This design was run with modified .lib files in place of the original ASAP7 PDK's. Gate delays, capacitances and power were changed (see the excerpt below), so these are not the results of the original ASAP7. The PDK's .lef, .gds and wire RC files are unchanged.

[config.mk]
export PLATFORM = asap7
export DESIGN_NAME = and4_sweep_ctrl
export DESIGN_NICKNAME = d
export VERILOG_FILES = /design/src/rtl/and4_sweep_ctrl.sv
export SDC_FILE = /design/constraint.sdc
export NUM_CORES = 1
export LEC_CHECK = 0
export ABC_AREA = 1
export BC_NLDM_LIB_FILES = /design/modified/asap7sc7p5t_AO_RVT_FF_nldm_211120.lib /design/modified/asap7sc7p5t_INVBUF_RVT_FF_nldm_220122.lib /design/modified/asap7sc7p5t_OA_RVT_FF_nldm_211120.lib /design/modified/asap7sc7p5t_SIMPLE_RVT_FF_nldm_211120.lib /design/modified/asap7sc7p5t_SEQ_RVT_FF_nldm_220123.lib
export BUFFER_PORTS_ARGS = -buffer_cell BUFx4_ASAP7_75t_R
export CAP_MARGIN = 20
export CELL_PAD_IN_SITES_DETAIL_PLACEMENT = 0
export CELL_PAD_IN_SITES_GLOBAL_PLACEMENT = 1
export CORE_MARGIN = 0.5
export CORE_UTILIZATION = 47
export CORNER = BC
export CTS_CLUSTER_SIZE = 40
export DETAILED_ROUTE_END_ITERATION = 7
export PLACE_DENSITY_LB_ADDON = 0.2
export RECOVER_POWER = 50
export SETUP_SLACK_MARGIN = 40.0
export SLEW_MARGIN = 20
export SYNTH_ARGS = -nofsm -noshare
export SYNTH_HDL_FRONTEND = slang
export SYNTH_SLANG_ARGS = --single-unit
[constraint.sdc]
# times in ps, capacitances in fF
create_clock -name clk -period 313 [get_ports clk]
set_clock_uncertainty 5 [all_clocks]
set_input_delay 46.95 -clock clk [delete_from_list [all_inputs] [get_ports clk]]
set_output_delay 46.95 -clock clk [all_outputs]
set_load 3 [all_outputs]
[src/rtl/and4_sweep_ctrl.sv]
// Exhaustive sweep sequencer for the AND-gate bring-up harness: drives every input
// vector, checks Y against the reduction-AND and reports error count and first failure.
module and4_sweep_ctrl #(
    parameter int unsigned WIDTH  = 4,
    parameter int unsigned SETTLE = 2
) (
    input  logic             clk,
    input  logic             rst_n,
    input  logic             start,
    output logic [WIDTH-1:0] a_out,
    input  logic             y_in,
    output logic             busy,
    output logic             done,
    output logic             pass,
    output logic             done_seen,
    output logic [WIDTH:0]   err_count,
    output logic [WIDTH-1:0] first_fail,
    output logic             fail_valid
);

    localparam int unsigned SW = (SETTLE > 1) ? $clog2(SETTLE) : 1;
    localparam logic [SW-1:0] SETTLE_LAST = SW'(SETTLE - 1);
    localparam logic [WIDTH:0] ERR_MAX = {1'b1, {WIDTH{1'b0}}};

    typedef enum logic [1:0] {StIdle, StDrive, StCheck, StDone} state_e;

    state_e           state_q, state_d;
    logic [WIDTH-1:0] vec_q, vec_d;
    logic [SW-1:0]    settle_q, settle_d;
    logic [WIDTH:0]   err_count_q, err_count_d;
    logic [WIDTH-1:0] first_fail_q, first_fail_d;
    logic             fail_valid_q, fail_valid_d;
    logic             pass_q, pass_d;
    logic             done_seen_q, done_seen_d;
    logic             mismatch;

    always_comb begin
        state_d      = state_q;
        vec_d        = vec_q;
        settle_d     = settle_q;
        err_count_d  = err_count_q;
        first_fail_d = first_fail_q;
        fail_valid_d = fail_valid_q;
        pass_d       = pass_q;
        done_seen_d  = done_seen_q;
        a_out        = '0;
        busy         = 1'b0;
        done         = 1'b0;
        mismatch     = (y_in != (&vec_q));

        unique case (state_q)
            StIdle: begin
                if (start) begin
                    state_d      = StDrive;
                    vec_d        = '0;
                    settle_d     = '0;
                    err_count_d  = '0;
                    first_fail_d = '0;
                    fail_valid_d = 1'b0;
                    done_seen_d  = 1'b0;
                    pass_d       = 1'b0;
                end
            end
            StDrive: begin
                a_out = vec_q;
                busy  = 1'b1;
                if (settle_q == SETTLE_LAST) begin
                    state_d = StCheck;
                end else begin
                    settle_d = settle_q + SW'(1);
                end
            end
            StCheck: begin
                a_out = vec_q;
                busy  = 1'b1;
                if (mismatch) begin
                    // Saturate defensively; a single sweep can reach ERR_MAX but never exceed it
                    if (err_count_q != ERR_MAX) begin
                        err_count_d = err_count_q + (WIDTH+1)'(1);
                    end
                    if (!fail_valid_q) begin
                        first_fail_d = vec_q;
                        fail_valid_d = 1'b1;
                    end
                end
                // Terminal compare precedes the increment so vec never wraps
                if (vec_q == '1) begin
                    state_d = StDone;
                end else begin
                    vec_d    = vec_q + WIDTH'(1);
                    settle_d = '0;
                    state_d  = StDrive;
                end
            end
            StDone: begin
                done        = 1'b1;
                done_seen_d = 1'b1;
                pass_d      = (err_count_q == '0);
                state_d     = StIdle;
            end
            default: begin
                state_d = StIdle;
            end
        endcase
    end

    always_ff @(posedge clk or negedge rst_n) begin
        if (!rst_n) begin
            state_q      <= StIdle;
            vec_q        <= '0;
            settle_q     <= '0;
            err_count_q  <= '0;
            first_fail_q <= '0;
            fail_valid_q <= 1'b0;
            pass_q       <= 1'b0;
            done_seen_q  <= 1'b0;
        end else begin
            state_q      <= state_d;
            vec_q        <= vec_d;
            settle_q     <= settle_d;
            err_count_q  <= err_count_d;
            first_fail_q <= first_fail_d;
            fail_valid_q <= fail_valid_d;
            pass_q       <= pass_d;
            done_seen_q  <= done_seen_d;
        end
    end

    assign err_count  = err_count_q;
    assign first_fail = first_fail_q;
    assign fail_valid = fail_valid_q;
    assign pass       = pass_q;
    assign done_seen  = done_seen_q;

endmodule

[asap7_excerpts/config.mk]
# Excerpt of asap7/config.mk
# A value set with ?= is a default, which the design's own settings replace.
export DONT_USE_CELLS          = *x1p*_ASAP7* *xp*_ASAP7*
export DONT_USE_CELLS          += SDF* ICG*
export MIN_ROUTING_LAYER       ?= M2
export MIN_CLK_ROUTING_LAYER   ?= M4
export MAX_ROUTING_LAYER       ?= M7
[asap7_excerpts/tech.lef]
# Excerpt of asap7/lef/asap7_tech_1x_201209.lef
LAYER M2
  TYPE ROUTING ;
  DIRECTION HORIZONTAL ;
  WIDTH 0.018 ;
  PITCH 0.045 0.036 ;
END M2
LAYER M3
  TYPE ROUTING ;
  DIRECTION VERTICAL ;
  PITCH 0.036 ;
  WIDTH 0.018 ;
END M3
LAYER M4
  TYPE ROUTING ;
  DIRECTION HORIZONTAL ;
  PITCH 0.048 ;
  WIDTH 0.024 ;
END M4
LAYER M5
  TYPE ROUTING ;
  DIRECTION VERTICAL ;
  PITCH 0.048 ;
  WIDTH 0.024 ;
END M5
LAYER M6
  TYPE ROUTING ;
  DIRECTION HORIZONTAL ;
  PITCH 0.064 ;
  WIDTH 0.032 ;
END M6
LAYER M7
  TYPE ROUTING ;
  DIRECTION VERTICAL ;
  PITCH 0.064 ;
  WIDTH 0.032 ;
  TYPE ROUTING ;
  DIRECTION VERTICAL ;
END M7
# Excerpt of asap7/lef/asap7sc7p5t_28_R_1x_220121a.lef
SITE asap7sc7p5t
  CLASS CORE ;
  SIZE 0.054 BY 0.270 ;
END asap7sc7p5t
[asap7_excerpts/setRC.tcl]
# Excerpt of asap7/setRC.tcl
# Resistance in kohm and capacitance in fF, per um of wire. Final timing uses extracted values instead.
set_layer_rc -layer M2 -resistance 4.62311E-02 -capacitance 1.84542E-01
set_layer_rc -layer M3 -resistance 3.63251E-02 -capacitance 1.53955E-01
set_layer_rc -layer M4 -resistance 2.03083E-02 -capacitance 1.89434E-01
set_layer_rc -layer M5 -resistance 1.93005E-02 -capacitance 1.71593E-01
set_layer_rc -layer M6 -resistance 1.18619E-02 -capacitance 1.76146E-01
set_layer_rc -layer M7 -resistance 1.25311E-02 -capacitance 1.47030E-01
set_wire_rc -signal -resistance 3.23151E-02 -capacitance 1.73323E-01
set_wire_rc -clock -resistance 5.13971E-02 -capacitance 1.44549E-01
[asap7_excerpts/modified/cells.lib]
/* Modified .lib (not the original ASAP7 values) */
/* An excerpt, not the whole library; the values are the modified ones that the flow read. It holds,
   for a selection of cell families, the type with the most total area after synthesis of the first
   run. Some cells of the worst setup path after synthesis of the first run are included. Delay
   tables are given for some arcs of that path, cut to the rows and columns near its slews and
   loads. The other tables are samples, cut to their first index points. All files have the units
   and conditions of the first. Other cells, attributes and tables are omitted. */
/* /design/modified/asap7sc7p5t_AO_RVT_FF_nldm_211120.lib (modified) */
library (asap7sc7p5t_AO_RVT_FF_nldm_211120) {
  delay_model : table_lookup;
  capacitive_load_unit (1,ff);
  leakage_power_unit : "1pW";
  time_unit : "1ps";
  voltage_unit : "1V";
  nom_voltage : 0.77;
  lu_table_template (delay_template_7x7_x1) {
    variable_1 : input_net_transition;
    variable_2 : total_output_net_capacitance;
  }
  power_lut_template (power_template_7x7_x1) {
    variable_1 : input_transition_time;
    variable_2 : total_output_net_capacitance;
  }
  cell (AO21x2_ASAP7_75t_R) {
    area : 0.10206;
    pin (Y) {
      direction : output;
      function : "(A1 * A2) + (B)";
      max_capacitance : 92.16;
      timing () {
        related_pin : "A1";
        timing_sense : positive_unate;
        timing_type : combinational;
        cell_rise (delay_template_7x7_x1) {
          index_1 ("10, 20, 40");
          index_2 ("1.44, 2.88");
          values ( \
            "16.2254, 18.8067", \
            "18.0045, 20.5807", \
            "20.6128, 23.2341" \
          );
        }
      }
    }
    pin (A1) {
      direction : input;
      capacitance : 0.551475;
    }
    pin (A2) {
      direction : input;
      capacitance : 0.565647;
    }
    pin (B) {
      direction : input;
      capacitance : 0.565872;
    }
  }
  cell (AOI21x1_ASAP7_75t_R) {
    area : 0.11664;
    leakage_power () {
      value : 53.3231;
    }
    pin (Y) {
      direction : output;
      function : "(!A1 * !B) + (!A2 * !B)";
      max_capacitance : 23.04;
      timing () {
        related_pin : "A1";
        timing_sense : negative_unate;
        timing_type : combinational;
        cell_fall (delay_template_7x7_x1) {
          index_1 ("20, 40");
          index_2 ("2.88, 5.76, 11.52");
          values ( \
            "15.4435, 21.4381, 33.1298", \
            "19.7013, 27.3172, 39.5108" \
          );
        }
      }
      internal_power () {
        related_pin : "B";
        when : "(!A1 * !A2)";
        rise_power (power_template_7x7_x1) {
          index_1 ("5, 10, 20");
          index_2 ("0.36, 0.72, 1.44");
          values ( \
            "0.29232, 0.296624, 0.301097", \
            "0.287401, 0.289788, 0.294", \
            "0.291221, 0.292075, 0.293608" \
          );
        }
      }
    }
    pin (A1) {
      direction : input;
      capacitance : 1.10341;
    }
    pin (A2) {
      direction : input;
      capacitance : 0.969895;
    }
    pin (B) {
      direction : input;
      capacitance : 1.10504;
    }
  }
}
/* /design/modified/asap7sc7p5t_INVBUF_RVT_FF_nldm_220122.lib (modified) */
library (asap7sc7p5t_INVBUF_RVT_FF_nldm_211120) {
  lu_table_template (delay_template_7x7_x1) {
    variable_1 : input_net_transition;
    variable_2 : total_output_net_capacitance;
  }
  cell (BUFx3_ASAP7_75t_R) {
    area : 0.08748;
    leakage_power () {
      value : 123.942;
    }
    pin (Y) {
      direction : output;
      function : "A";
      max_capacitance : 92.16;
      timing () {
        related_pin : "A";
        timing_sense : positive_unate;
        timing_type : combinational;
        cell_rise (delay_template_7x7_x1) {
          index_1 ("5, 10");
          index_2 ("1.44, 2.88");
          values ( \
            "14.4989, 16.5884", \
            "16.4098, 18.472" \
          );
        }
      }
    }
    pin (A) {
      direction : input;
      capacitance : 0.82528;
    }
  }
  cell (INVx1_ASAP7_75t_R) {
    area : 0.04374;
    leakage_power () {
      value : 25.1145;
    }
    pin (Y) {
      direction : output;
      function : "!A";
      max_capacitance : 46.08;
    }
    pin (A) {
      direction : input;
      capacitance : 0.55381;
    }
  }
  cell (INVx2_ASAP7_75t_R) {
    area : 0.05832;
    pin (Y) {
      direction : output;
      function : "!A";
      max_capacitance : 92.16;
      timing () {
        related_pin : "A";
        timing_sense : negative_unate;
        timing_type : combinational;
        cell_rise (delay_template_7x7_x1) {
          index_1 ("40, 80");
          index_2 ("1.44, 2.88");
          values ( \
            "11.7465, 15.9977", \
            "15.7745, 21.5757" \
          );
        }
      }
    }
    pin (A) {
      direction : input;
      capacitance : 1.06956;
    }
  }
}
/* /design/modified/asap7sc7p5t_OA_RVT_FF_nldm_211120.lib (modified) */
library (asap7sc7p5t_OA_RVT_FF_nldm_211120) {
  lu_table_template (delay_template_7x7_x1) {
    variable_1 : input_net_transition;
    variable_2 : total_output_net_capacitance;
  }
  cell (OA21x2_ASAP7_75t_R) {
    area : 0.10206;
    leakage_power () {
      value : 81.6912;
    }
    pin (Y) {
      direction : output;
      function : "(A1 * B) + (A2 * B)";
      max_capacitance : 92.16;
      timing () {
        related_pin : "A1";
        timing_sense : positive_unate;
        timing_type : combinational;
        cell_rise (delay_template_7x7_x1) {
          index_1 ("5, 10, 20");
          index_2 ("1.44, 2.88");
          values ( \
            "21.6187, 25.1166", \
            "23.6388, 27.1375", \
            "27.5118, 30.9745" \
          );
        }
      }
    }
    pin (A1) {
      direction : input;
      capacitance : 0.649275;
    }
    pin (A2) {
      direction : input;
      capacitance : 0.680915;
    }
    pin (B) {
      direction : input;
      capacitance : 0.668137;
    }
  }
}
/* /design/modified/asap7sc7p5t_SIMPLE_RVT_FF_nldm_211120.lib (modified) */
library (asap7sc7p5t_SIMPLE_RVT_FF_nldm_250407) {
  lu_table_template (delay_template_7x7) {
    variable_1 : input_net_transition;
    variable_2 : total_output_net_capacitance;
  }
  power_lut_template (power_template_7x7) {
    variable_1 : input_transition_time;
    variable_2 : total_output_net_capacitance;
  }
  cell (AND2x2_ASAP7_75t_R) {
    area : 0.08748;
    cell_leakage_power : 49.3503;
    leakage_power () {
      value : 49.3503;
    }
    pin (Y) {
      direction : output;
      function : "(A * B)";
      max_capacitance : 92.16;
      timing () {
        related_pin : "A";
        timing_sense : positive_unate;
        timing_type : combinational;
        cell_rise (delay_template_7x7) {
          index_1 ("5, 10");
          index_2 ("1.44, 2.88, 5.76");
          values ( \
            "17.5918, 20.604, 25.8001", \
            "18.766, 21.7753, 26.9646" \
          );
        }
      }
    }
    pin (A) {
      direction : input;
      capacitance : 0.480698;
    }
    pin (B) {
      direction : input;
      capacitance : 0.490459;
    }
  }
  cell (NAND2x1_ASAP7_75t_R) {
    area : 0.08748;
    cell_leakage_power : 41.623;
    leakage_power () {
      value : 41.623;
    }
    pin (Y) {
      direction : output;
      function : "(!A) + (!B)";
      max_capacitance : 46.08;
      internal_power () {
        related_pin : "B";
        rise_power (power_template_7x7) {
          index_1 ("5, 10, 20");
          index_2 ("0.72, 1.44");
          values ( \
            "0.207194, 0.22653", \
            "0.188973, 0.205749", \
            "0.182531, 0.192567" \
          );
        }
      }
    }
    pin (A) {
      direction : input;
      capacitance : 1.2732;
    }
    pin (B) {
      direction : input;
      capacitance : 1.27505;
    }
  }
  cell (NAND3x1_ASAP7_75t_R) {
    area : 0.16038;
    pin (Y) {
      direction : output;
      function : "(!A) + (!B) + (!C)";
      max_capacitance : 46.08;
      timing () {
        related_pin : "B";
        timing_sense : negative_unate;
        timing_type : combinational;
        cell_rise (delay_template_7x7) {
          index_1 ("40, 80");
          index_2 ("2.88, 5.76");
          values ( \
            "28.3532, 37.3889", \
            "38.3321, 50.0028" \
          );
        }
      }
    }
    pin (A) {
      direction : input;
      capacitance : 1.6764;
    }
    pin (B) {
      direction : input;
      capacitance : 1.63071;
    }
    pin (C) {
      direction : input;
      capacitance : 1.57342;
    }
  }
  cell (NOR2x2_ASAP7_75t_R) {
    area : 0.1458;
    cell_leakage_power : 66.0588;
    leakage_power () {
      value : 66.0588;
    }
    pin (Y) {
      direction : output;
      function : "(!A * !B)";
      max_capacitance : 92.16;
      timing () {
        related_pin : "B";
        timing_sense : negative_unate;
        timing_type : combinational;
        cell_fall (delay_template_7x7) {
          index_1 ("40, 80, 160");
          index_2 ("1.44, 2.88, 5.76");
          values ( \
            "21.3691, 27.8352, 38.2525", \
            "27.2126, 35.7067, 49.4437", \
            "35.0497, 46.2306, 64.1081" \
          );
        }
      }
    }
    pin (A) {
      direction : input;
      capacitance : 2.00289;
    }
    pin (B) {
      direction : input;
      capacitance : 2.11525;
    }
  }
  cell (OR2x2_ASAP7_75t_R) {
    area : 0.08748;
    cell_leakage_power : 59.8074;
    leakage_power () {
      value : 59.8074;
    }
    pin (Y) {
      direction : output;
      function : "(A) + (B)";
      max_capacitance : 92.16;
      timing () {
        related_pin : "A";
        timing_sense : positive_unate;
        timing_type : combinational;
        cell_rise (delay_template_7x7) {
          index_1 ("5, 10");
          index_2 ("1.44, 2.88, 5.76");
          values ( \
            "14.9979, 17.4709, 21.8307", \
            "16.6366, 19.1033, 23.4711" \
          );
        }
      }
    }
    pin (A) {
      direction : input;
      capacitance : 0.660237;
    }
    pin (B) {
      direction : input;
      capacitance : 0.657848;
    }
  }
  cell (TIEHIx1_ASAP7_75t_R) {
    area : 0.04374;
    cell_leakage_power : 0.44972;
    leakage_power () {
      value : 0.44972;
    }
    pin (H) {
      direction : output;
      function : "1";
    }
  }
}
/* /design/modified/asap7sc7p5t_SEQ_RVT_FF_nldm_220123.lib (modified) */
library (asap7sc7p5t_SEQ_RVT_FF_nldm_220123) {
  lu_table_template (delay_template_7x7) {
    variable_1 : input_net_transition;
    variable_2 : total_output_net_capacitance;
  }
  power_lut_template (passive_power_template_7x1) {
    variable_1 : input_transition_time;
  }
  cell (DFFASRHQNx1_ASAP7_75t_R) {
    area : 0.37908;
    leakage_power () {
      value : 148.723;
    }
    pin (QN) {
      direction : output;
      function : "IQN";
      max_capacitance : 46.08;
      timing () {
        related_pin : "CLK";
        timing_sense : non_unate;
        timing_type : rising_edge;
        cell_rise (delay_template_7x7) {
          index_1 ("5, 10");
          index_2 ("2.88, 5.76");
          values ( \
            "52.3251, 63.2612", \
            "54.0517, 64.9856" \
          );
        }
      }
    }
    pin (CLK) {
      direction : input;
      capacitance : 0.583656;
      internal_power () {
        when : "(!D * !RESETN * !SETN * !QN)";
        rise_power (passive_power_template_7x1) {
          index_1 ("5, 10");
          values ( \
            "0.27429, 0.270321" \
          );
        }
      }
    }
    pin (D) {
      direction : input;
      capacitance : 0.723178;
    }
    pin (RESETN) {
      direction : input;
      capacitance : 0.931374;
    }
    pin (SETN) {
      direction : input;
      capacitance : 1.35077;
    }
    ff (IQN,IQNN) {
      clear : "!SETN";
      clocked_on : "CLK";
      next_state : "!D";
      preset : "!RESETN";
    }
  }
}
Results with the modified .lib:
# == The excerpt's cells in the synthesized netlist of the first run ==
# synth_cells_by_type
cell_type,n,total_area_um2
DFFASRHQNx1,19,7.203
AOI21x1,24,2.799
NAND2x1,17,1.487
INVx1,28,1.225
AND2x2,5,0.437
NOR2x2,3,0.437
NAND3x1,2,0.321
OA21x2,3,0.306
INVx2,3,0.175
OR2x2,2,0.175
AO21x2,1,0.102
BUFx3,1,0.087
TIEHIx1,1,0.044
types not in the excerpt (9),25,2.566
all cells,134,17.365

# == Worst setup path after synthesis of the first run, arc by arc ==
# No wires, ideal clock.
# synth_path_start
path_kind,reg-to-reg
launch_clock_arrival_ps,0.0
# synth_path_arcs
cell_type,pins,edges,in_slew_ps,fanout,output_load_fF,arc_delay_ps
DFFASRHQNx1,CLK->QN,rise->rise,0.0,4,4.49,56.7
NOR2x2,B->Y,rise->fall,41.4,4,4.64,34.5
NAND3x1,B->Y,fall->rise,42.0,4,3.92,32.2
AOI21x1,A1->Y,rise->fall,38.8,10,9.80,35.5
INVx2,A->Y,fall->rise,52.8,1,0.55,10.1
AO21x2,A1->Y,rise->rise,12.3,1,0.72,15.3
# synth_capture
arrival_ps,184.4
t_required_ps,291.4
slack_ps,107.0

Results with the modified .lib:
==> summary.json, run 1 <==
{
  "clk_latency_ps": 44,
  "worst-r2r-cell-count": 8,
  "setup.worst_path.class": "flop to primary output",
  "detail_route.wirelength_um": 282,
  "fp-row-count": 22,
  "achievable_frequency_mhz": 3700,
  "finalSetupTns_ps": 0,
  "diodes": 0,
  "dr_vias_cell": 5.48,
  "final_layout_size_suffix_gt1_share_pct": 26.8,
  "detail-route-antenna-nets": 0,
  "worstReg2RegEnd": "err_count[0]",
  "seq_area_frac_synth_pct": 41.5,
  "design.portCount": 22,
  "ys_top_cells_by_area": "DFFASRHQNx1_ASAP7_75t_R, AOI21x1_ASAP7_75t_R, NAND2x1_ASAP7_75t_R",
  "critical_path.cell_chain": "INVx4, NAND2x2, NAND2x1, AND2x2, BUFx4",
  "tritoncts.num_buffers": 3,
  "worst_pin_slew_ps": 87.3,
  "via_count": 1223,
  "timing.critical_path.from_type": "flop",
  "fin_nets": 184,
  "run_status": "finished clean",
  "crit_start": "state_q[1]",
  "timing.critical_path.fanout_max": 6,
  "unique_masters_post_synth": 22,
  "routed-wl-m3_um": 145,
  "root_buffer": "BUFx2_ASAP7_75t_R",
  "cellPowerDensity_nw_per_um2": 26100,
  "yosysWarnings": 1,
  "slowest_delay_ps": 70,
  "detail_route.wl_per_cell_um": 1.26,
  "yosys.area.top_type": "DFFASRHQNx1_ASAP7_75t_R",
  "netlist_instances": 134,
  "htree_num_levels": 1,
  "irDropWorstVdd_mv": 6.27,
  "first_pass_grt_wire_length_um": 495,
  "critical_path.reg2reg.startpoint": "state_q[1]",
  "cts.path.max_buffers": 2,
  "area_fraction_in_compound_gates_after_synthesis_pct": 26.4,
  "critical_path.slowest_cell": "DFFASRHQNx1_ASAP7_75t_R",
  "cp-endpoint": "a_out[0]",
  "die_width_um": 7.08,
  "global_route_usage_over_all_layers_pct": 7.91,
  "fp.dieH_um": 7.08,
  "rsz0062_at_grt": "no",
  "first_global_vias": 1237,
  "finalCriticalPeriod_ps": 270,
  "dr_wl_m4_um": 16,
  "drt_pre_antenna_iters": 2,
  "gp_routability_congestion": 0.476,
  "detail_route.wirelength.m2_um": 110,
  "synth_xor_xnor_area_share_pct": 0,
  "die_area_sq_um": 50.1,
  "total_leakage_power_nw": 7.18,
  "layout.cells.most_common_list": "INVx1_ASAP7_75t_R, AOI21x1_ASAP7_75t_R, BUFx4_ASAP7_75t_R",
  "crit_share_post_route_pct": 86.4,
  "drtIter0Drc": 17,
  "cts.sinks": 19,
  "critical_path_arrival_ps": 218,
  "basic_gate_share_of_the_synthesized_area_counting_and_or_nand_and_nor_cells_pct": 22.3,
  "cts.clk_slew.worst_paths_ps": 31,
  "synth_comb_area_leader": "compound AO/OA/AOI/OAI gates",
  "drc_errors": 0,
  "ys_seq_elements": 19,
  "postLayoutSetupSlackWorst_ps": 42.6,
  "placement.setup.worst_slack_ps": 89.2,
  "reg2reg_setup_slack_ps": 83,
  "cts_tree": "done",
  "synthToLayoutAreaGrowth_pct": 26.5,
  "final-max-slew-violation-count": 0,
  "detailed_placer_s_ending_hpwl_um": 222,
  "relSlewSlack_pct": 72.7,
  "floorplan.initialDensity_pct": 48.8,
  "coreArea_sq_um": 35.6,
  "worstPathRequired_ps": 261,
  "grt_max_degree": 20,
  "synth_adder_area_share_pct": 0,
  "hold_path_class": "input pin to asynchronous set/reset pin",
  "synth.top_cell.area_share_pct": 41.5,
  "hold_viol": 0,
  "synth.cell_area_sq_um": 17.4,
  "syn_area_per_cell_sq_um": 0.130,
  "layout.cells.most_common": "INVx1_ASAP7_75t_R",
  "overflow": 0,
  "crit_path_end_kind": "primary output",
  "max-cap-violations": 0,
  "final-setup-viol-count": 0,
  "io_buffers": 21
}
## per-stage QoR
| step | instances | util [%] | hold slack, ps | total power, mW | cell area [sq um] |
|---|---|---|---|---|---|
| after floorplan | 152 | - | 22.8 | 0.417 | 18.2 |
| after global placement | 216 | 60.4 | 44.5 | 0.519 | 21.5 |
| after detailed placement | 216 | 60.4 | 45.4 | 0.522 | 21.5 |
| after CTS | 221 | 61.3 | 1.11 | 0.574 | 21.8 |
| after global routing | 223 | 61.7 | 20.2 | 0.598 | 22.0 |
| final | 223 | 61.7 | 20.3 | 0.573 | 22.0 |
## worst min path at each step
stage	endpoint	slack (ps)
final	settle_q	20
after global routing	vec_q[2]	20
after CTS	vec_q[1]	1
after detailed placement	pass	45
after global placement	first_fail[0]	44
after floorplan	done_seen	23
## Yosys cell counts (all sizes together)
cell type  instances
OR5                1
NAND2             19
INV               33
AO21              10
OR2                2
AND2               5
DFFASRHQN         19
OA21               3
AOI211             2
AOI21             24
NAND3              2
NOR2               5
AO32               1
BUF                1
TIEHI              1
OAI21              1
AND3               5
## critical path, delay by kind of cell, from the launching register on
| kind | cells | cell delay, ps |
|---|---|---|
| flops | 1 | 70 |
| buf+inv | 2 | 36 |
| simple gates | 3 | 67 |
## cell type report
cell class | count | area [sq um]
Tap cell | 44 | 1.28
Inverter | 33 | 1.57
Fill cell | 211 | 13.6
Tie cell | 19 | 0.831
Clock inverter | 1 | 0.0437
Clock buffer | 3 | 0.219
Sequential cell | 19 | 7.20
Multi-Input combinational cell | 80 | 8.46
Timing Repair Buffer | 24 | 2.36
## cells by family (layout without fill, tap and decap cells)
group | Yosys count | after routing
AOI/OAI and AO/OA | 41 | 41
buffers and inverters | 34 | 61
DFF | 19 | 19
other | 1 | 19
and+or+nand+nor | 39 | 39
## routing by layer
layer	share of wire (%)	track usage, %
M3	51	16.3
M2	39	17.1
M6	0	0
M4	5.7	2.20
M7	0	0
M5	3.2	2.96
## state kept, by name (all words and copies together), names as in the netlist
register    cells
pass            1
done_seen       1
first_fail      4
vec_q           4
settle_q        1
err_count       5
fail_valid      1
state_q         2
## power breakdown
group / leakage [nW] / switching (mW) / total [mW] / internal (mW)
registers: 1.67 / 0.0381 / 0.156 / 0.118
logic: 5.38 / 0.212 / 0.369 / 0.157
clock network: 0.137 / 0.0304 / 0.0475 / 0.0171
total: 7.18 / 0.281 / 0.573 / 0.293
## what timing repair did
item,CTS,global route
resized for setup,0,1
hold buffers,0,1
hold endpoints to repair,0,4
endpoints found under the setup margin,4,4
setup buffers,1,1
Note: power is estimated with default switching activity, not from simulation.
==> run 2, diff against run 1 <==
--- a/config.mk
+++ b/config.mk
@@ -14,6 +14,7 @@
 export CORE_MARGIN = 0.5
 export CORE_UTILIZATION = 47
 export CORNER = BC
+export CTS_BUF_LIST = BUFx4_ASAP7_75t_R BUFx8_ASAP7_75t_R BUFx16f_ASAP7_75t_R
 export CTS_CLUSTER_SIZE = 40
 export DETAILED_ROUTE_END_ITERATION = 7
 export PLACE_DENSITY_LB_ADDON = 0.2
==> constraint.sdc (replaced) <==
# times in ps, capacitances in fF
create_clock -name clk -period 313 [get_ports clk]
set_clock_uncertainty 5 [all_clocks]
set_input_delay 15.65 -clock clk [delete_from_list [all_inputs] [get_ports clk]]
set_output_delay 15.65 -clock clk [all_outputs]
set_load 3 [all_outputs]
Results with the modified .lib:
==> summary.json, run 2 (same netlist as run 1, synthesis figures left out) <==
{
  "run_status": "finished clean",
  "max-cap-violations": {"value": 0, "change": "unchanged"},
  "irDropWorstVdd": {"value": 6.33, "unit": "mV", "change": "+0.99%"},
  "postCtsSetupRepairBufs": {"value": 0, "change": "-1"},
  "fin_nets": {"value": 184, "change": "unchanged"},
  "die_area": {"value": 50.1, "unit": "sq um", "change": "unchanged"},
  "clk_latency": {"value": 50, "unit": "ps", "change": "+5 ps"},
  "cts_tree": "done",
  "finalSetupTns": {"value": 0, "unit": "ps", "change": "unchanged"},
  "hold_path_class": "input pin to flop",
  "timing.critical_path.from_type": "flop",
  "total_leakage_power": {"value": 7.20, "unit": "nW", "change": "+0.18%"},
  "critical_path.cell_chain": "INVx4, NAND2x1, NAND2x1, AND2x2, BUFx4",
  "coreArea": {"value": 35.6, "unit": "sq um", "change": "unchanged"},
  "setup.worst_path.class": "flop to primary output",
  "hold_path.startpoint": "y_in",
  "final-setup-viol-count": {"value": 0, "change": "unchanged"},
  "final_area": {"value": 22.0, "unit": "sq um", "change": "+0.13%"},
  "reg2reg_setup_slack": {"value": 70, "unit": "ps", "change": "-13 ps"},
  "io_buffers": {"value": 21, "change": "unchanged"},
  "finalCriticalPeriod": {"value": 258, "unit": "ps", "change": "-12.9 ps"},
  "cp_common_cell": "NAND2x1_ASAP7_75t_R",
  "tritoncts.num_buffers": {"value": 3, "change": "unchanged"},
  "synthToLayoutAreaGrowth_pct": 26.7,
  "cts.clk_slew.worst_paths": {"value": 21, "unit": "ps", "change": "-10 ps"},
  "drt_pre_antenna_iters": {"value": 2, "change": "unchanged"},
  "hold_viol": {"value": 0, "change": "unchanged"},
  "design.portCount": {"value": 22, "change": "unchanged"},
  "worstPathRequired": {"value": 292, "unit": "ps", "change": "+31 ps"},
  "grt_max_degree": {"value": 20, "change": "unchanged"},
  "detail_route.wl_per_cell": {"value": 1.27, "unit": "um", "change": "+0.71%"},
  "first_pass_grt_wire_length": {"value": 495, "unit": "um", "change": "unchanged"},
  "dr_vias_cell": {"value": 5.57, "change": "+1.6%"},
  "detail_route.wirelength.m2": {"value": 109, "unit": "um", "change": "-0.91%"},
  "gp_routability_congestion": {"value": 0.476, "change": "unchanged"},
  "crit_share_post_route": {"value": 82.3, "unit": "%", "change": "-4.1 points"},
  "via_count": {"value": 1243, "change": "+1.6%"},
  "critical_path.reg2reg.startpoint": "state_q[1]",
  "crit_path_end_kind": "primary output",
  "timing.critical_path.fanout_max": {"value": 6, "change": "unchanged"},
  "drtIter0Drc": {"value": 18, "change": "+1"},
  "final_layout_size_suffix_gt1_share": {"value": 26.3, "unit": "%", "change": "-0.56 points"},
  "critical_path.slowest_cell": "DFFASRHQNx1_ASAP7_75t_R",
  "fp-row-count": {"value": 22, "change": "unchanged"},
  "area_of_combinational_cells_with_multiple_inputs": {"value": 8.40, "unit": "sq um", "change": "-0.69%"},
  "routed-wl-m3": {"value": 147, "unit": "um", "change": "+1.4%"},
  "die_width": {"value": 7.08, "unit": "um", "change": "unchanged"},
  "overflow": {"value": 0, "change": "unchanged"},
  "layout.cells.most_common_list": "INVx1_ASAP7_75t_R, AOI21x1_ASAP7_75t_R, BUFx4_ASAP7_75t_R",
  "critical_path_arrival": {"value": 237, "unit": "ps", "change": "+18 ps"},
  "cts.path.max_buffers": {"value": 2, "change": "unchanged"},
  "diodes": {"value": 0, "change": "unchanged"},
  "cts.sinks": {"value": 19, "change": "unchanged"},
  "slowest_delay": {"value": 68, "unit": "ps", "change": "-2 ps"},
  "detail_route.wirelength": {"value": 284, "unit": "um", "change": "+0.71%"},
  "dr_wl_m4": {"value": 17, "unit": "um", "change": "+6.3%"},
  "instance_area_after_placement": {"value": 21.5, "unit": "sq um", "change": "unchanged"},
  "layout.cells.most_common": "INVx1_ASAP7_75t_R",
  "global_route_usage_over_all_layers": {"value": 7.91, "unit": "%", "change": "unchanged"},
  "first_global_vias": {"value": 1238, "change": "+0.081%"},
  "crit_start": "state_q[1]",
  "htree_num_levels": {"value": 1, "change": "unchanged"},
  "detailed_placer_s_ending_hpwl": {"value": 222, "unit": "um", "change": "unchanged"},
  "achievable_frequency": {"value": 3880, "unit": "MHz", "change": "+5.0%"},
  "final-max-slew-violation-count": {"value": 0, "change": "unchanged"},
  "drc_errors": {"value": 0, "change": "unchanged"},
  "floorplan.initialDensity": {"value": 48.8, "unit": "%", "change": "unchanged"},
  "root_buffer": "BUFx4_ASAP7_75t_R",
  "fp.dieH": {"value": 7.08, "unit": "um", "change": "unchanged"},
  "fill_cells": {"value": 206, "change": "-2.4%"},
  "area.sequential": {"value": 7.20, "unit": "sq um", "change": "unchanged"},
  "detail-route-antenna-nets": {"value": 0, "change": "unchanged"},
  "flip_flop_count_of_the_largest_register_all_copies_and_words_added": {"value": 5, "change": "unchanged"},
  "relSlewSlack": {"value": 73.0, "unit": "%", "change": "+0.32 points"},
  "cellPowerDensity": {"value": 26200, "unit": "nW/um^2", "change": "+0.45%"},
  "worst_pin_slew": {"value": 86.3, "unit": "ps", "change": "-1.01 ps"},
  "rsz0062_at_grt": "no"
}
-- run 2: changes by cell type in the layout (fill, tap and decap cells not counted) --
cell | previous run | this run
BUFx3_ASAP7_75t_R | 2 | 0
BUFx4_ASAP7_75t_R | 20 | 24
NAND2x1_ASAP7_75t_R | 17 | 18
BUFx2_ASAP7_75t_R | 5 | 3
NAND2x2_ASAP7_75t_R | 2 | 1
-- run 2: per-layer routing --
layer	share of wire, %	vias up	track usage (%)
M3	52	48	16.3
M2	38	686	17.0
M4	6.0	17	2.20
M5	3.5	0	3.14
M6	0	0	0
M1	-	492	-
M7	0	-	0
-- run 2: worst max-delay path: cells and delay by family, from the launching register on --
kind	cells	cell delay [ps]
simple gates	3	83
flops	1	68
buf+inv	2	34
-- run 2: power breakdown --
| part | switching, mW | internal [mW] | total (mW) |
|---|---|---|---|
| clock | 0.0309 | 0.0295 | 0.0603 |
| sequential | 0.0384 | 0.118 | 0.157 |
| combinational | 0.208 | 0.151 | 0.360 |
| total | 0.278 | 0.299 | 0.577 |
-- run 2: path summary, 6_finish.rpt --
check	end	cells past startpoint
worst min register to register	first_fail[0]	3
min in group asynchronous	settle_q	3
max in group asynchronous	err_count[0]	3
worst min-delay path	fail_valid	4
worst max register to register	err_count[0]	8
worst max-delay path	a_out[0]	5
-- run 2: timing repair --
item / 4_1_cts / 5_1_grt
hold endpoints to repair: 22 / 0
hold buffers: 3 / 0
resized for setup: 0 / 0
-- run 2: metrics by stage --
step	total power, mW	utilization, %	hold slack (ps)	setup WS (ps)	cells
floorplan	0.417	-	-8.45	107	152
global placement	0.519	60.4	21.2	93.8	216
detailed placement	0.522	60.4	21.7	89.2	216
CTS	0.583	62.0	5.12	68.1	223
global route	0.600	61.8	6.49	47.7	223
finish	0.577	61.8	6.04	55.4	223
-- run 2: layout make-up --
class	instances	share of cell area [%]
Multi-Input combinational cell	80	38.2
Inverter	33	7.16
Tie cell	19	3.78
Clock inverter	1	0.199
Tap cell	44	5.83
Timing Repair Buffer	24	10.7
Clock buffer	3	1.39
Sequential cell	19	32.7
==> run 3, diff against run 2 <==
--- a/config.mk
+++ b/config.mk
@@ -12,7 +12,7 @@
 export CELL_PAD_IN_SITES_DETAIL_PLACEMENT = 0
 export CELL_PAD_IN_SITES_GLOBAL_PLACEMENT = 1
 export CORE_MARGIN = 0.5
-export CORE_UTILIZATION = 47
+export CORE_UTILIZATION = 44
 export CORNER = BC
 export CTS_BUF_LIST = BUFx4_ASAP7_75t_R BUFx8_ASAP7_75t_R BUFx16f_ASAP7_75t_R
 export CTS_CLUSTER_SIZE = 40
==> constraint.sdc (replaced) <==
# times in ps, capacitances in fF
create_clock -name clk -period 240 [get_ports clk]
set_clock_uncertainty 5 [all_clocks]
set_input_delay 12 -clock clk [delete_from_list [all_inputs] [get_ports clk]]
set_output_delay 12 -clock clk [all_outputs]
set_load 3 [all_outputs]
Results with the modified .lib:
==> summary.json, run 3 (same netlist as run 1, synthesis figures left out) <==
{
  "run_status": "finished clean",
  "clk_latency": {"value": 50, "unit": "ps", "change": "about the same"},
  "design.portCount": {"value": 22, "change": "unchanged"},
  "first_pass_grt_wire_length": {"value": 534, "unit": "um", "change": "+7.9%"},
  "diodes": {"value": 0, "change": "unchanged"},
  "slowest_delay": {"value": 58, "unit": "ps", "change": "-9 ps"},
  "worst_pin_slew": {"value": 87.3, "unit": "ps", "change": "+0.938 ps"},
  "root_buffer": "BUFx4_ASAP7_75t_R",
  "relSlewSlack": {"value": 72.7, "unit": "%", "change": "-0.29 points"},
  "drc_errors": {"value": 0, "change": "unchanged"},
  "detailed_placer_s_ending_hpwl": {"value": 233, "unit": "um", "change": "+4.8%"},
  "drtIter0Drc": {"value": 6, "change": "-12"},
  "achievable_frequency_mhz": 4440,
  "final-max-slew-violation-count": {"value": 0, "change": "unchanged"},
  "gp_routability_congestion": {"value": 0.473, "change": "-0.48%"},
  "critical_path.slowest_cell": "DFFASRHQNx1_ASAP7_75t_R",
  "overflow": {"value": 0, "change": "unchanged"},
  "hold_viol": {"value": 0, "change": "unchanged"},
  "crit_path_end_kind": "primary output",
  "dr_vias_cell": {"value": 5.40, "change": "-3.0%"},
  "synthToLayoutAreaGrowth_pct": 35.9,
  "die_width": {"value": 7.28, "unit": "um", "change": "+2.9%"},
  "worstPathRequired": {"value": 223, "unit": "ps", "change": "-69 ps"},
  "first_global_vias": {"value": 1194, "change": "-3.6%"},
  "layout.cells.most_common": "INVx1_ASAP7_75t_R",
  "cts_tree": "done",
  "fp-row-count": {"value": 23, "change": "+4.5%"},
  "tritoncts.num_buffers": {"value": 3, "change": "unchanged"},
  "area.sequential": {"value": 7.20, "unit": "sq um", "change": "unchanged"},
  "final_layout_size_suffix_gt1_share": {"value": 33.9, "unit": "%", "change": "+7.6 points"},
  "grt_max_degree": {"value": 20, "change": "unchanged"},
  "finalCriticalPeriod_ps": 225,
  "hold_path_class": "input pin to flop",
  "detail_route.wirelength": {"value": 304, "unit": "um", "change": "+7.0%"},
  "htree_num_levels": {"value": 1, "change": "unchanged"},
  "area_of_combinational_cells_with_multiple_inputs": {"value": 8.92, "unit": "sq um", "change": "+6.2%"},
  "timing.critical_path.fanout_max": {"value": 3, "change": "-3"},
  "io_buffers": {"value": 21, "change": "unchanged"},
  "detail-route-antenna-nets": {"value": 0, "change": "unchanged"},
  "fp.dieH": {"value": 7.28, "unit": "um", "change": "+2.9%"},
  "drt_pre_antenna_iters": {"value": 3, "change": "+1"},
  "final-setup-viol-count": {"value": 0, "change": "unchanged"},
  "max-cap-violations": {"value": 0, "change": "unchanged"},
  "irDropWorstVdd": {"value": 8.89, "unit": "mV", "change": "+40%"},
  "cts.sinks": {"value": 19, "change": "unchanged"},
  "fill_cells": {"value": 231, "change": "+12%"},
  "via_count": {"value": 1270, "change": "+2.2%"},
  "cts.path.max_buffers": {"value": 2, "change": "unchanged"},
  "finalSetupTns": {"value": 0, "unit": "ps", "change": "unchanged"},
  "fin_nets": {"value": 194, "change": "+5.4%"},
  "global_route_usage_over_all_layers": {"value": 8.25, "unit": "%", "change": "+0.34 points"},
  "cts.clk_slew.worst_paths": {"value": 22, "unit": "ps", "change": "about the same"},
  "crit_share_post_route_pct": 93.9,
  "flip_flop_count_of_the_largest_register_all_copies_and_words_added": {"value": 5, "change": "unchanged"},
  "critical_path_arrival": {"value": 208, "unit": "ps", "change": "-29 ps"},
  "final_util": {"value": 61.2, "unit": "%", "change": "-0.58 points"},
  "timing.critical_path.from_type": "flop",
  "total_leakage_power": {"value": 8.72, "unit": "nW", "change": "+21%"},
  "die_area": {"value": 53.0, "unit": "sq um", "change": "+5.8%"},
  "rsz0062_at_grt": "yes",
  "setup.worst_path.class": "flop to primary output",
  "layout.cells.most_common_list": "INVx1_ASAP7_75t_R, AOI21x1_ASAP7_75t_R, BUFx4_ASAP7_75t_R, DFFASRHQNx1_ASAP7_75t_R, TIEHIx1_ASAP7_75t_R",
  "detail_route.wl_per_cell": {"value": 1.29, "unit": "um", "change": "+1.6%"},
  "coreArea": {"value": 38.6, "unit": "sq um", "change": "+8.3%"},
  "critical_path.cell_chain": "BUFx2, BUFx3, NOR2x1, BUFx4f",
  "floorplan.initialDensity": {"value": 45.0, "unit": "%", "change": "-3.7 points"},
  "cellPowerDensity": {"value": 34600, "unit": "nW/um^2", "change": "+32%"}
}
## run 3: cell count changes in the layout (fill, tap and decap cells not counted), sizes merged
cell | previous run | this run
BUF | 27 | 36
AOI21 | 24 | 25
## run 3: power by group
part	total, mW	switching (mW)	internal, mW
logic	0.540	0.306	0.234
registers	0.198	0.0436	0.154
clock network	0.0799	0.0414	0.0385
## run 3: layout make-up
class | count | share of cell area, %
well taps | 46 | 5.68
flip-flops and latches | 19 | 30.5
inverters | 33 | 6.98
clock inverters | 1 | 0.185
tie cells | 19 | 3.52
multi-input cells | 81 | 37.8
clock buffers | 3 | 1.30
repair buffers | 33 | 14.0
## run 3: through the flow
stage                     cells  setup slack [ps]  hold WS, ps  total power, mW  instance area, sq um
after floorplan             152              35.5        -12.1            0.544                  18.2
after global placement      220              25.9         17.9            0.687                  21.7
after detailed placement    220              23.1         18.3            0.692                  21.7
after CTS                   231              4.85         2.77            0.797                  22.9
after global routing        235              8.02         3.92            0.852                  23.6
final                       235              14.7         2.58            0.817                  23.6
## run 3: critical path: cells and delay by family (launching register included)
| kind | cells | cell delay [ps] |
|---|---|---|
| and+or+nand+nor | 1 | 23 |
| DFF | 1 | 58 |
| buffers and inverters | 3 | 77 |
## run 3: path summary, 6_finish.rpt
kind                          startpoint             to  slack, ps  depth (start not counted)
max in group asynchronous          rst_n       vec_q[3]        208                          3
hold reg to reg            first_fail[1]  first_fail[1]         45                          3
min in group asynchronous          rst_n   err_count[1]          3                          3
setup reg to reg                vec_q[0]   err_count[0]         30                          5
hold / removal                      y_in     fail_valid          3                          4
setup / recovery              state_q[1]           done         15                          4
## run 3: repair_timing
action | CTS | global route
cloned | 1 | 0
setup endpoints to repair | 19 | 20
pin swaps | 9 | 6
hold buffers | 3 | 0
hold endpoints to repair | 22 | 0
resized for setup | 12 | 9
setup buffers | 3 | 4
## run 3: per-layer routing
| metal | track usage (%) | vias to the layer above | wire length [um] |
|---|---|---|---|
| M7 | 0 | - | 0 |
| M6 | 0 | 0 | 0 |
| M5 | 2.44 | 0 | 10 |
| M4 | 2.38 | 16 | 19 |
| M3 | 17.1 | 57 | 153 |
| M2 | 18.4 | 683 | 121 |
| M1 | - | 514 | - |
